===== src/rtl/control_sequencer_pkg.sv =====
// Shared opcode, ALU-code and state definitions for the control sequencer.
package control_sequencer_pkg;

  // Instruction opcodes (ir[31:27])
  localparam logic [4:0] OP_ADD  = 5'd0;
  localparam logic [4:0] OP_SUB  = 5'd1;
  localparam logic [4:0] OP_AND  = 5'd2;
  localparam logic [4:0] OP_OR   = 5'd3;
  localparam logic [4:0] OP_SHR  = 5'd4;
  localparam logic [4:0] OP_SHRA = 5'd5;
  localparam logic [4:0] OP_SHL  = 5'd6;
  localparam logic [4:0] OP_ROR  = 5'd7;
  localparam logic [4:0] OP_ROL  = 5'd8;
  localparam logic [4:0] OP_MUL  = 5'd15;
  localparam logic [4:0] OP_DIV  = 5'd16;
  localparam logic [4:0] OP_NOP  = 5'd25;
  localparam logic [4:0] OP_HALT = 5'd26;

  // ALU operation codes driven on ALUop
  localparam logic [3:0] ALU_ADD  = 4'd0;
  localparam logic [3:0] ALU_SUB  = 4'd1;
  localparam logic [3:0] ALU_AND  = 4'd2;
  localparam logic [3:0] ALU_OR   = 4'd3;
  localparam logic [3:0] ALU_SHR  = 4'd5;
  localparam logic [3:0] ALU_SHRA = 4'd6;
  localparam logic [3:0] ALU_SHL  = 4'd7;
  localparam logic [3:0] ALU_ROR  = 4'd8;
  localparam logic [3:0] ALU_ROL  = 4'd9;
  localparam logic [3:0] ALU_MUL  = 4'd10;
  localparam logic [3:0] ALU_DIV  = 4'd11;

  // Sequencer states
  typedef enum logic [3:0] {
    S_IDLE   = 4'd0,
    S_T0     = 4'd1,
    S_T1     = 4'd2,
    S_T2     = 4'd3,
    S_T3     = 4'd4,
    S_T4     = 4'd5,
    S_T5     = 4'd6,
    S_T6     = 4'd7,
    S_HALTED = 4'd8
  } state_t;

endpackage


===== src/rtl/control_sequencer_opcode_decoder.sv =====
// Combinational opcode classifier: ALU code plus instruction-class flags.
module control_sequencer_opcode_decoder
  import control_sequencer_pkg::*;
(
  input  logic [4:0] i_opcode,
  output logic [3:0] o_alu_op,
  output logic       o_is_alu,
  output logic       o_is_muldiv,
  output logic       o_is_halt
);

  // Map opcode to ALU code; anything not listed is treated as a no-op
  always_comb begin
    o_alu_op    = ALU_ADD;
    o_is_alu    = 1'b1;
    o_is_muldiv = 1'b0;
    o_is_halt   = 1'b0;
    case (i_opcode)
      OP_ADD:  o_alu_op = ALU_ADD;
      OP_SUB:  o_alu_op = ALU_SUB;
      OP_AND:  o_alu_op = ALU_AND;
      OP_OR:   o_alu_op = ALU_OR;
      OP_SHR:  o_alu_op = ALU_SHR;
      OP_SHRA: o_alu_op = ALU_SHRA;
      OP_SHL:  o_alu_op = ALU_SHL;
      OP_ROR:  o_alu_op = ALU_ROR;
      OP_ROL:  o_alu_op = ALU_ROL;
      OP_MUL: begin
        o_alu_op    = ALU_MUL;
        o_is_muldiv = 1'b1;
      end
      OP_DIV: begin
        o_alu_op    = ALU_DIV;
        o_is_muldiv = 1'b1;
      end
      OP_HALT: begin
        o_is_alu  = 1'b0;
        o_is_halt = 1'b1;
      end
      default: o_is_alu = 1'b0;
    endcase
  end

endmodule


===== src/rtl/control_sequencer.sv =====
// Multi-cycle datapath control sequencer: fetch (T0-T2), ALU execute (T3-T6).
module control_sequencer
  import control_sequencer_pkg::*;
#(
  parameter int NREGS = 16
) (
  input  logic             clock,
  input  logic             clear,
  input  logic             start,
  input  logic             mem_ready,
  input  logic [31:0]      ir,
  output logic             PCout,
  output logic             PCin,
  output logic             IncPC,
  output logic             MARin,
  output logic             Read,
  output logic             MDRin,
  output logic             MDRout,
  output logic             IRin,
  output logic             Yin,
  output logic             Zlowin,
  output logic             Zhighin,
  output logic             Zlowout,
  output logic             Zhighout,
  output logic             HIin,
  output logic             LOin,
  output logic [NREGS-1:0] Rin,
  output logic [NREGS-1:0] Rout,
  output logic [3:0]       ALUop,
  output logic             run,
  output logic             halted
);

  state_t      r_state;
  state_t      w_state_next;
  logic [31:15] r_ir;
  logic [4:0]  w_dec_opcode;
  logic [3:0]  w_alu_op;
  logic        w_is_alu;
  logic        w_is_muldiv;
  logic        w_is_halt;
  logic        w_unused;

  // Operand fields below bit 15 carry no control information
  assign w_unused = ^ir[14:0];

  // One-hot register select; indices wrap when NREGS is below 16
  function automatic logic [NREGS-1:0] reg_sel(input logic [3:0] idx);
    reg_sel = {{(NREGS-1){1'b0}}, 1'b1} << (32'(idx) % NREGS);
  endfunction

  // T2 branches on the word being loaded; later states use the latched copy
  assign w_dec_opcode = (r_state == S_T2) ? ir[31:27] : r_ir[31:27];

  control_sequencer_opcode_decoder u_opcode_decoder (
    .i_opcode    (w_dec_opcode),
    .o_alu_op    (w_alu_op),
    .o_is_alu    (w_is_alu),
    .o_is_muldiv (w_is_muldiv),
    .o_is_halt   (w_is_halt)
  );

  // State register with asynchronous clear to IDLE
  always_ff @(posedge clock or negedge clear) begin
    if (!clear) r_state <= S_IDLE;
    else        r_state <= w_state_next;
  end

  // Capture the instruction word as it is loaded into IR at the end of T2
  always_ff @(posedge clock or negedge clear) begin
    if (!clear)                r_ir <= '0;
    else if (r_state == S_T2)  r_ir <= ir[31:15];
  end

  // Next-state and strobe decode
  always_comb begin
    w_state_next = r_state;
    PCout    = 1'b0;
    PCin     = 1'b0;
    IncPC    = 1'b0;
    MARin    = 1'b0;
    Read     = 1'b0;
    MDRin    = 1'b0;
    MDRout   = 1'b0;
    IRin     = 1'b0;
    Yin      = 1'b0;
    Zlowin   = 1'b0;
    Zhighin  = 1'b0;
    Zlowout  = 1'b0;
    Zhighout = 1'b0;
    HIin     = 1'b0;
    LOin     = 1'b0;
    Rin      = '0;
    Rout     = '0;
    ALUop    = 4'd0;
    run      = (r_state != S_IDLE) && (r_state != S_HALTED);
    halted   = (r_state == S_HALTED);
    case (r_state)
      S_IDLE: begin
        if (start) w_state_next = S_T0;
      end
      S_T0: begin
        PCout        = 1'b1;
        MARin        = 1'b1;
        IncPC        = 1'b1;
        Zlowin       = 1'b1;
        w_state_next = S_T1;
      end
      S_T1: begin
        Read  = 1'b1;
        MDRin = 1'b1;
        // Incremented PC is written back only on the completing cycle
        if (mem_ready) begin
          Zlowout      = 1'b1;
          PCin         = 1'b1;
          w_state_next = S_T2;
        end
      end
      S_T2: begin
        MDRout = 1'b1;
        IRin   = 1'b1;
        if (w_is_halt)     w_state_next = S_HALTED;
        else if (w_is_alu) w_state_next = S_T3;
        else               w_state_next = S_T0;
      end
      S_T3: begin
        Rout         = reg_sel(r_ir[22:19]);
        Yin          = 1'b1;
        w_state_next = S_T4;
      end
      S_T4: begin
        Rout         = reg_sel(r_ir[18:15]);
        ALUop        = w_alu_op;
        Zlowin       = 1'b1;
        Zhighin      = w_is_muldiv;
        w_state_next = S_T5;
      end
      S_T5: begin
        Zlowout = 1'b1;
        if (w_is_muldiv) begin
          LOin         = 1'b1;
          w_state_next = S_T6;
        end else begin
          Rin          = reg_sel(r_ir[26:23]);
          w_state_next = S_T0;
        end
      end
      S_T6: begin
        Zhighout     = 1'b1;
        HIin         = 1'b1;
        w_state_next = S_T0;
      end
      S_HALTED: w_state_next = S_HALTED;
      default:  w_state_next = S_IDLE;
    endcase
  end

endmodule


===== config.mk =====
export PLATFORM = asap7
export DESIGN_NAME = control_sequencer
export DESIGN_NICKNAME = d
export VERILOG_FILES = /design/src/rtl/control_sequencer_pkg.sv /design/src/rtl/control_sequencer_opcode_decoder.sv /design/src/rtl/control_sequencer.sv
export SDC_FILE = /design/constraint.sdc
export NUM_CORES = 1
export LEC_CHECK = 0
export BUFFER_PORTS_ARGS = -buffer_cell BUFx2_ASAP7_75t_R
export CAP_MARGIN = 10
export CORE_UTILIZATION = 45
export CORNER = TC
export CTS_CLUSTER_DIAMETER = 8
export DETAILED_ROUTE_END_ITERATION = 7
export GPL_ROUTABILITY_DRIVEN = 1
export GPL_TIMING_DRIVEN = 0
export PLACE_DENSITY = 0.77
export SLEW_MARGIN = 20
export SYNTH_ARGS = -nofsm -noshare
export SYNTH_HDL_FRONTEND = slang
export SYNTH_HIERARCHICAL = 1
export SYNTH_MINIMUM_KEEP_SIZE = 0
export SYNTH_SLANG_ARGS = --single-unit

===== constraint.sdc =====
# times in ps, capacitances in fF
create_clock -name clock -period 1080 [get_ports clock]
set_clock_uncertainty 10 [all_clocks]
set_input_delay 0 -clock clock [delete_from_list [all_inputs] [get_ports clock]]
set_output_delay 0 -clock clock [all_outputs]
set_load 1 [all_outputs]

==> metrics.yaml, run 1 <==
layout:
  finish.cell_count_without_fillers: 395
  fillCellCount: 283
  final_util_pct: 70.0
  diodes: 0
  syn_to_final_growth_pct: 46.9
  finish.net_count: 380
  final_layout_size_suffix_gt1_share_pct: 54.5
  seq_area_um2: 7.96
  multi_input_comb_area_um2: 14.0
routing:
  vias: 2441
  drc: 0
  antenna_left: 0
  first_iter_violations: 32
  wl_per_cell_um: 1.49
  avgViaCountPerCell: 6.18
  drtPass1Iterations: 2
  route.final.wire_length_um: 590
setup_path:
  worst_path_max_delay_cell: "DFFASRHQNx1"
  critPathTopFamily: "simple AND/OR/NAND/NOR gates"
  start_kind: "flip-flop"
  crit_path_capture_type: "output pin"
  r2r_end: "r_state[0]"
  cp_data_required_time_ps: 1070
  series_of_cell_instances_along_the_critical_path: "BUFx6f -> INVx5 -> OR4x2 -> INVx4 -> BUFx12f -> NOR2x1 -> AO21x2 -> BUFx6f -> AND3x1 -> AND3x1 -> OR2x4 -> NOR2x1 -> AND4x1 -> AND4x1 -> BUFx2"
  worst-endpoint-arrival_ps: 516
  critical_path_class: "flip-flop to output pin"
  crit_buf_inv: 6
  critical-path-max-stage-delay_ps: 64
  crit_path_max_fanout: 10
  reg2reg_setup_slack_ps: 660
  reg2reg_depth: 14
  worstReg2RegStart: "r_state[2]"
cts:
  cts.sink_count: 21
  cts-hold-fix-buffers: 47
  cts_setup_buffers: 0
  cts_buffers: 3
  clock_tree.htree_level_count: 1
  tritoncts_clock_tree: "done"
  clk_transition_reported_paths_ps: 35
  clock_latency_ps: 46
  cts.repair.resized: 0
  ctsRootBufferMaster: "BUFx2"
  maximum_buffer_depth_of_the_clock_tree: 2
synth:
  synthesis.instances: 199
  yosys_warnings: 33
  synth.largest_area_cell: "DFFASRHQNx1"
  ys_seq_elements: 21
  ys_seq_area_share_pct: 32.6
  ys_top_cells_by_area: "DFFASRHQNx1 33%, AND3x1 13%, AND4x1 6.7%"
  postSynthAreaPerCell_um2: 0.123
  synth_area_um2: 24.4
  yosys.area.top_type_share_pct: 32.6
  synthDistinctLibCells: 32
power:
  switching_fraction_pct: 43.5
  total_leakage_power_uw: 0.0309
  max_rail_drop_vdd_v: 0.00143
  power_density_nw_per_um2: 5470
  power_report.internal_total_uw: 111
  p_total_uw: 196
  power.switching_uw: 85.1
  clock_share_of_power_pct: 5.4
  share_comb_of_total_power_pct: 71.5
  seq_power_share_pct: 23.0
global_routing:
  grt_start_max_net_pins: 22
  vias_in_the_first_global_route: 2204
  grt_first_pass_wirelength_um: 952
  grt_remaining_overflow: 0
  grt_util_all_layers_pct: 8.20
timing:
  final-hold-violation-count: 0
  worstMarginPinSlew_ps: 92.7
  finalWorstSetupSlack_ps: 554
  final_max_slew_viol_count: 0
  post-route-period-util_pct: 48.7
  max_clock_freq_ghz: 1.90
  max_slew_margin_pct: 71.0
  unrepaired_setup_endpoints_after_global_routing: "no"
  report.final.setup_viol: 0
  finalSetupTns_ps: 0
  minimum_period_implied_by_the_final_worst_setup_slack_ps: 526
floorplan:
  io-pin-count: 89
  die_extent_in_y_um: 9.36
  fp.dieArea_um2: 87.6
  initial_utilization_pct: 47.7
  placementRows: 26
  placeableCoreArea_um2: 51.2
  floorplan.die.width_um: 9.36
placement:
  placement.io_buffers: 73
  globalplace.congestion: 0.521
  place.detailed.instances: 344
  pre_cts_slack_ps: 613
  dp_hpwl_um: 443
worst_hold_path:
  min-delay-path-class: "input port to flip-flop"
  min_to: "r_ir[29]"
  hold_path.startpoint: "ir[29]"
  holdPathStages: 4
run_status:
  status: "finished, final reports clean"
job:
  maxCapViolCount: 0
-- worst max path at each step --
stage,from,endpoint,slack (ps),depth (start not counted)
floorplan,r_state[2],Rin[10],656,14
global placement,r_state[2],Rin[12],615,15
detailed placement,r_state[2],Rin[9],613,15
CTS,r_state[2],Rin[9],554,15
global route,r_state[2],Rin[8],536,15
finish,r_state[2],Rin[13],554,15
-- layer usage --
metal  vias to the layer above  global-route usage [%]  routed length [µm]
M7                           -                       0                   0
M6                           0                       0                   0
M5                           0                    2.45                  25
M4                          39                    2.34                  53
M3                         162                    17.6                 302
M2                        1276                    17.2                 208
M1                         964                       -                   -
-- power by group through the flow --
stage,Sequential [µW],Clock (µW),Combinational [µW]
final,45.1,10.6,140
after global routing,45.7,11.4,146
after CTS,45.1,10.8,140
after detailed placement,45.9,0,131
after global placement,45.8,0,130
after floorplan,44.8,0,111
-- cells in the final DEF, fill, tap and decap left out, drive strengths merged, types with 4 or more instances in the layout --
master,n
AO21,22
AOI21,4
INV,16
AND3,36
OA21,8
AND2,17
NAND2,7
BUF,140
AND4,18
NOR2,16
TIEHI,21
AND5,4
DFFASRHQN,21
-- layout make-up --
cell class                      instances  area share, %
Timing Repair Buffer                  120           24.4
Inverter                               16           2.24
Buffer                                 16           4.56
Tie cell                               21           2.56
Tap cell                               52           4.23
Multi-Input combinational cell        145           39.0
Clock buffer                            4          0.814
Sequential cell                        21           22.2
-- state kept, by name, summed over array words and instances, names as in the netlist --
| signal | count |
|---|---|
| r_ir | 17 |
| r_state | 4 |
-- synthesized netlist by cell type --
library cell,n
OR3x1,2
AO21x2,10
OAI21x1,1
AO211x2,1
AND2x2,17
OR4x2,1
BUFx4f,1
NOR2x1,16
AOI21x1,4
NAND2x1,7
AO21x1,12
TIEHIx1,1
AND4x1,16
OA211x2,2
XNOR2x2,1
DFFASRHQNx1,21
AO32x1,1
AND5x1,4
AND4x2,2
INVx1,14
BUFx3,1
OR2x2,1
BUFx6f,3
XOR2x2,1
OR2x4,1
OA21x2,8
BUFx2,10
INVx5,1
INVx4,1
BUFx12f,1
OR4x1,1
AND3x1,36
-- worst min-delay path, cell delays in order --
cell    delay [ps]
BUFx2           15
BUFx2           17
BUFx2           17
AO21x2          30
-- cell families (layout without fill, tap and decap cells) --
family	after synthesis	in the layout	share of synthesized area (%)
other cells	1	21	0.179
compound gates	39	39	16.6
buf+inv	32	156	9.98
flops	21	21	32.6
xor+xnor	2	2	1.32
simple gates	104	104	39.3
-- through the flow --
step	hold slack, ps	instance area (µm²)
after floorplan	-31.2	25.3
after global placement	5.60	32.1
after detailed placement	6.23	32.1
after CTS	2.17	35.8
after global routing	0.793	35.8
final	3.54	35.8
Power figures use the tool's default switching activity.
==> run 2, diff against run 1 <==
Settings changed: ABC_AREA set to 1, PLACE_DENSITY 0.77 to 0.75.
Clock period 1080 ps to 510 ps, I/O delays scaled along.
==> run 2 against run 1 <==
  * Sequential share of layout area down 2.6 points
  * Clock power grew 120%
  * Synthesized area increased by 16%
  * Die area grew 12%
  * Cell area rose by 13%
  * Setup slack got worse by 530 ps
  * Sequential power increased by 110%
  * Via count is 3.2% higher
  * Flip-flop and latch count is the same
  * Highest routed layer unchanged
==> metrics.yaml, run 2 <==
timing:
  final-hold-violation-count: 0  # unchanged
  post-route-period-util_pct: 95.3
  worstMarginPinSlew_ps: 96.7  # was 92.7 ps
  final_max_slew_viol_count: 0  # unchanged
  finalSetupTns_ps: 0  # unchanged
  max_slew_margin_pct: 69.8  # was 71.0%
  unrepaired_setup_endpoints_after_global_routing: "no"  # unchanged
  max_clock_freq_ghz: 2.06
  report.final.setup_viol: 0  # unchanged
  minimum_period_implied_by_the_final_worst_setup_slack_ps: 486
synth:
  synthDistinctLibCells: 27  # was 32
  postSynthAreaPerCell_um2: 0.123  # about the same
  yosys_warnings: 33  # unchanged
  synth_top_cells_by_count: "29 x AND3x1, 23 x AND2x2, 21 x AO21x1, 21 x DFFASRHQNx1, 21 x INVx1"  # was 36 x AND3x1, 21 x DFFASRHQNx1, 17 x AND2x2
  ys_seq_area_share_pct: 28.2  # was 32.6%
  synth_most_common_cell: "AND3x1"  # unchanged
  ys.flop_type: "DFFASRHQNx1"  # unchanged
  ys_seq_elements: 21  # unchanged
  yosys.area.top_type_share_pct: 28.2  # was 32.6%
  synthesis.instances: 230  # was 199
  synth.largest_area_cell: "DFFASRHQNx1"  # unchanged
  synth_area_um2: 28.2  # was 24.4 µm²
  async_reset_ff_share_pct: 100  # unchanged
  ys_top_cells_by_area: "DFFASRHQNx1 28%, NOR3x1 9.7%, AND3x1 9.0%"  # was DFFASRHQNx1 33%, AND3x1 13%, AND4x1 6.7%
run_status:
  status: "finished, final reports clean"  # unchanged
layout:
  final_layout_size_suffix_gt1_share_pct: 50.9  # was 54.5%
  fillCellCount: 338  # was 283
  layout.cells.most_common: "BUFx2"  # unchanged
  finish.net_count: 420  # was 380
  design_area_um2: 40.6  # was 35.8 µm²
  regMostFlops: "r_ir"  # unchanged
  syn_to_final_growth_pct: 43.7  # was 46.9%
  largest_register_ffs: 17  # unchanged
  reg.largest.list: "r_ir x17, r_state x4"  # unchanged
  most-common-layout-cells: "139 x BUFx2, 28 x AND3x1, 23 x AND2x2"  # was 134 x BUFx2, 36 x AND3x1, 21 x DFFASRHQNx1, 21 x TIEHIx1, 17 x AND2x2
  diodes: 0  # unchanged
placement:
  placement.io_buffers: 73  # unchanged
  dpl_cell_area_um2: 36.1  # was 32.1 µm²
  dp_hpwl_um: 508  # was 443 µm
  globalplace.congestion: 0.541  # was 0.521
global_routing:
  grt_remaining_overflow: 0  # unchanged
  grt_util_all_layers_pct: 8.24  # was 8.20%
  grt_start_max_net_pins: 22  # unchanged
  grt_first_pass_wirelength_um: 1070  # was 952 µm
  vias_in_the_first_global_route: 2481  # was 2204
cts:
  cts_buffers: 3  # unchanged
  clock_tree.htree_level_count: 1  # unchanged
  tritoncts_clock_tree: "done"  # unchanged
  clk_transition_reported_paths_ps: 39  # was 35 ps
  cts.sink_count: 21  # unchanged
  clock_latency_ps: 49  # was 46 ps
  ctsRootBufferMaster: "BUFx2"  # unchanged
  maximum_buffer_depth_of_the_clock_tree: 2  # unchanged
routing:
  wl_per_cell_um: 1.49  # about the same
  avgViaCountPerCell: 5.71  # was 6.18
  first_iter_violations: 65  # was 32
  antenna_left: 0  # unchanged
  route.final.wire_length_um: 658  # was 590 µm
  vias: 2518  # was 2441
  drc: 0  # unchanged
  drtPass1Iterations: 2  # unchanged
setup_path:
  cp_data_required_time_ps: 500  # was 1070 ps
  timing.critical_path.mode_cell: "NOR2x1"
  worst-endpoint-arrival_ps: 476  # was 516 ps
  worst_path_max_delay_cell: "DFFASRHQNx1"  # unchanged
  series_of_cell_instances_along_the_critical_path: "NOR2x1 -> AND2x2 -> NOR2x1 -> AO21x1 -> NAND2x1 -> NOR3x1 -> NOR2x1 -> INVx1 -> INVx1 -> AND3x1 -> AND2x2 -> BUFx2"  # was BUFx6f -> INVx5 -> OR4x2 -> INVx4 -> BUFx12f -> NOR2x1 -> AO21x2 -> BUFx6f -> AND3x1 -> AND3x1 -> OR2x4 -> NOR2x1 -> AND4x1 -> AND4x1 -> BUFx2
  critical-path-max-stage-delay_ps: 72  # was 64 ps
  crit_path_max_fanout: 15  # was 10
  critical_path_class: "flip-flop to output pin"  # unchanged
  crit_path_capture_type: "output pin"  # unchanged
  start_kind: "flip-flop"  # unchanged
power:
  max_rail_drop_vdd_v: 0.00273  # was 0.00143 V
  p_total_uw: 472  # was 196 µW
  power_density_nw_per_um2: 11600  # was 5470 nW/µm²
  total_leakage_power_uw: 0.0330  # was 0.0309 µW
floorplan:
  floorplan.die.width_um: 9.92  # was 9.36 µm
  placeableCoreArea_um2: 61.7  # was 51.2 µm²
  die_extent_in_y_um: 9.92  # was 9.36 µm
  io-pin-count: 89  # unchanged
  initial_utilization_pct: 45.7  # was 47.7%
  placementRows: 29  # was 26
  fp.dieArea_um2: 98.4  # was 87.6 µm²
worst_hold_path:
  min-delay-path-class: "input port to flip-flop"  # unchanged
job:
  maxCapViolCount: 0  # unchanged
[run 2: changes by cell type in the layout (fill, tap and decap cells not counted), sizes merged, moves of 10 or more]
| cell | before | now |
|---|---|---|
| NOR2 | 16 | 27 |
| OAI21 | 1 | 14 |
| NOR3 | 0 | 17 |
| AND4 | 18 | 1 |
| NAND2 | 7 | 22 |
| INV | 16 | 26 |
[run 2: per-layer routing]
metal  part of all wire (%)  vias up  global-route usage (%)  routed length [µm]
M6                        0        0                       0                   0
M5                      4.6        0                    2.76                  30
M1                        -     1030                       -                   -
M4                      9.0       45                    2.48                  59
M2                       33     1303                    16.1                 218
M3                       53      140                    18.4                 350
M7                        0        -                       0                   0
[run 2: through the flow]
stage	hold WS [ps]	setup WS (ps)	std cells	utilization [%]
floorplan	-31.2	101	250	-
global placement	7.71	47.5	381	58.5
detailed placement	7.81	45.9	381	58.5
CTS	0.432	3.20	440	65.6
global route	0.319	5.00	441	65.8
finish	0.509	24.2	441	65.8
[run 2: critical path, delay by kind of cell, from the launching register on]
kind / cells / cell delay, ps
AOI/OAI and AO/OA: 1 / 42
buffers and inverters: 3 / 51
and+or+nand+nor: 8 / 259
DFF: 1 / 72
[run 2: logic make-up (layout without fill, tap and decap cells)]
family | count (synthesis) | in the layout | share of synthesized area [%]
buffers and inverters | 40 | 173 | 8.83
flip-flops | 21 | 21 | 28.2
XOR/XNOR | 2 | 2 | 1.14
AO/OA/AOI/OAI | 41 | 41 | 14.8
AND/OR/NAND/NOR | 125 | 125 | 46.9
other | 1 | 21 | 0.155
[run 2: area by class of cell]
class,instances,area [µm²],area share (%)
clock buffer,3,0.219,0.539
tie,21,0.919,2.26
multi-input combinational,168,17.8,43.7
timing repair buffer,130,9.54,23.5
tap,58,1.69,4.17
buffer,14,1.20,2.95
inverter,25,1.22,3.02
clock inverter,1,0.0875,0.216
sequential,21,7.96,19.6
[run 2: what timing repair did]
action,4_1_cts,5_1_grt
setup buffers,3,1
setup endpoints to repair,16,16
resized for setup,0,1
hold buffers,52,1
pin swaps,0,0
hold endpoints to repair,39,1
[run 2: final timing paths]
path / from / to / slack [ps] / cells after the start
min in group asynchronous: clear / r_ir[17] / 8 / 5
hold reg to reg: r_ir[26] / r_ir[26] / 64 / 2
hold / removal: ir[18] / r_ir[18] / 0.5 / 5
setup reg to reg: r_state[0] / r_state[1] / 121 / 12
setup / recovery: r_state[0] / Rin[3] / 24 / 12
max in group asynchronous: clear / r_state[0] / 453 / 5
[run 2: report_power, final]
group | internal [µW] | total [µW] | switching (µW)
clock | 7.09 | 23.6 | 16.5
combinational | 141 | 354 | 213
sequential | 77.7 | 93.8 | 16.1
==> run 3, diff against run 2 <==
Settings changed: ABC_AREA 1 to not set, PLACE_DENSITY 0.75 to 0.77.
==> run 3 against run 2 <==
  * Flip-flop and latch count stayed put
  * Die area decreased by 11%
  * Count of clock-buffer cells in the layout up 1
  * Utilization is 5.8 points higher
  * Worst hold slack better by 2.7 ps
  * Maximum frequency decreased by 2.1%
  * Combinational power fell by 13%
  * First-iteration DRC count fell by 22%
  * Largest cell class unchanged
  * Critical path depth grew 3
  * Final cell count is 8.6% lower
  * Setup slack got worse by 10 ps
  * Via count shrank 3.1%
  * Critical path type unchanged
==> metrics.yaml, run 3 (synthesis gave the netlist of run 1 again) <==
run_status:
  status: "finished, final reports clean"  # unchanged
timing:
  finalSetupTns_ps: 0  # unchanged
  worstMarginPinSlew_ps: 94.2  # was 96.7 ps
  max_clock_freq_ghz: 2.02  # was 2.06 GHz
  post-route-period-util_pct: 97.3  # was 95.3%
  report.final.setup_viol: 0  # unchanged
  final_max_slew_viol_count: 0  # unchanged
  max_slew_margin_pct: 70.5  # was 69.8%
  minimum_period_implied_by_the_final_worst_setup_slack_ps: 496  # was 486 ps
  final-hold-violation-count: 0  # unchanged
cts:
  clk_transition_reported_paths_ps: 35  # was 39 ps
  cts.sink_count: 21  # unchanged
  tritoncts_clock_tree: "done"  # unchanged
  clock_tree.htree_level_count: 1  # unchanged
  cts_buffers: 3  # unchanged
  ctsRootBufferMaster: "BUFx2"  # unchanged
  clock_latency_ps: 46  # was 49 ps
  maximum_buffer_depth_of_the_clock_tree: 2  # unchanged
setup_path:
  crit_path_capture_type: "output pin"  # unchanged
  critical-path-max-stage-delay_ps: 64  # was 72 ps
  worst-endpoint-arrival_ps: 486  # was 476 ps
  crit_path_max_fanout: 8  # was 15
  worst_path_max_delay_cell: "DFFASRHQNx1"  # unchanged
  cp_data_required_time_ps: 500  # about the same
  series_of_cell_instances_along_the_critical_path: "BUFx6f -> INVx5 -> OR4x2 -> INVx4 -> BUFx12f -> NOR2x1 -> AO21x2 -> BUFx6f -> AND3x1 -> AND3x1 -> OR2x4 -> NOR2x2 -> AND4x2 -> AND4x1 -> BUFx2"  # was NOR2x1 -> AND2x2 -> NOR2x1 -> AO21x1 -> NAND2x1 -> NOR3x1 -> NOR2x1 -> INVx1 -> INVx1 -> AND3x1 -> AND2x2 -> BUFx2
  critical_path_class: "flip-flop to output pin"  # unchanged
  start_kind: "flip-flop"  # unchanged
global_routing:
  grt_remaining_overflow: 0  # unchanged
  grt_first_pass_wirelength_um: 956  # was 1070 µm
  vias_in_the_first_global_route: 2213  # was 2481
  grt_util_all_layers_pct: 8.23  # was 8.24%
  grt_start_max_net_pins: 22  # unchanged
layout:
  syn_to_final_growth_pct: 50.0  # was 43.7%
  design_area_um2: 36.6  # was 40.6 µm²
  reg.largest.list: "r_ir x17, r_state x4"  # unchanged
  layout.cells.most_common: "BUFx2"  # unchanged
  finish.net_count: 388  # was 420
  regMostFlops: "r_ir"  # unchanged
  most-common-layout-cells: "134 x BUFx2, 36 x AND3x1, 21 x DFFASRHQNx1, 21 x TIEHIx1, 17 x AND2x2"  # was 139 x BUFx2, 28 x AND3x1, 23 x AND2x2
  diodes: 0  # unchanged
  final_layout_size_suffix_gt1_share_pct: 56.1  # was 50.9%
  largest_register_ffs: 17  # unchanged
  finish.cell_count_without_fillers: 403  # was 441
floorplan:
  die_extent_in_y_um: 9.36  # was 9.92 µm
  io-pin-count: 89  # unchanged
  fp.dieArea_um2: 87.6  # was 98.4 µm²
  initial_utilization_pct: 47.7  # was 45.7%
  floorplan.die.width_um: 9.36  # was 9.92 µm
  placeableCoreArea_um2: 51.2  # was 61.7 µm²
  placementRows: 26  # was 29
routing:
  drtPass1Iterations: 3  # was 2
  first_iter_violations: 51  # was 65
  route.final.wire_length_um: 603  # was 658 µm
  avgViaCountPerCell: 6.06  # was 5.71
  drc: 0  # unchanged
  wl_per_cell_um: 1.50  # was 1.49 µm
  antenna_left: 0  # unchanged
  vias: 2441  # was 2518
placement:
  globalplace.congestion: 0.521  # was 0.541
  place.detailed.instances: 344  # was 381
  dp_hpwl_um: 443  # was 508 µm
  dpl_cell_area_um2: 32.1  # was 36.1 µm²
  placement.io_buffers: 73  # unchanged
job:
  maxCapViolCount: 0  # unchanged
power:
  power_density_nw_per_um2: 11600  # about the same
  p_total_uw: 426  # was 472 µW
  total_leakage_power_uw: 0.0322  # was 0.0330 µW
  max_rail_drop_vdd_v: 0.00312  # was 0.00273 V
worst_hold_path:
  min-delay-path-class: "input port to flip-flop"  # unchanged
==> run 3: cell types whose count changed in the layout (fill, tap and decap cells not counted), sizes merged, moves of 3 or more <==
cell	previous run	this run
NOR3	17	0
AND4	1	18
INV	26	16
NOR2	27	16
AND2	23	17
NAND2	22	7
AND3	29	36
AND5	0	4
OAI21	14	1
NAND3	3	0
OA21	2	8
==> run 3: power by group <==
group	switching, µW	total [µW]	internal (µW)
clock network	14.7	22.8	8.03
registers	16.5	95.5	79.0
logic	152	308	156
==> run 3: path summary, 6_finish.rpt <==
check | start | to | slack [ps] | cells after the start
hold reg to reg | r_ir[20] | r_ir[20] | 65 | 2
hold / removal | start | r_state[0] | 3 | 4
setup / recovery | r_state[2] | Rin[13] | 14 | 15
min in group asynchronous | clear | r_ir[16] | 13 | 5
setup reg to reg | r_state[2] | r_state[2] | 100 | 13
max in group asynchronous | clear | r_state[2] | 449 | 5
==> run 3: stage by stage <==
| step | utilization (%) | hold WS, ps | worst slack [ps] |
|---|---|---|---|
| after floorplan | - | -31.2 | 86.3 |
| after detailed placement | 62.7 | 6.23 | 43.3 |
| after global placement | 62.7 | 5.60 | 44.9 |
| after global routing | 71.5 | 0.793 | -0.687 |
| after CTS | 70.4 | 2.17 | 6.28 |
| final | 71.5 | 3.17 | 13.9 |
==> run 3: cell type report <==
type                            count  area (µm²)
Multi-Input combinational cell    145        14.0
Tap cell                           52        1.52
Fill cell                         274        14.6
Timing Repair Buffer              128        9.45
Sequential cell                    21        7.96
Buffer                             16        1.63
Tie cell                           21       0.919
Clock buffer                        4       0.292
Inverter                           16       0.802
==> run 3: critical path: cells and delay by family, from the launching register on <==
kind                   cells  cell delay, ps
DFF                        1              64
AOI/OAI and AO/OA          1              28
buffers and inverters      6             109
and+or+nand+nor            8             231
==> run 3: layer usage <==
layer	routed length [µm]	track usage (%)	share of wire, %
M5	24	2.45	4.0
M6	0	0	0
M2	210	17.2	35
M4	55	2.34	9.1
M3	311	17.7	52
M7	0	0	0
==> run 3: repair_timing <==
item,in CTS,in global routing
setup buffers,2,6
endpoints found under the hold margin,39,0
hold buffers,47,0
setup endpoints to repair,16,16
pin swaps,1,1
resized for setup,1,1
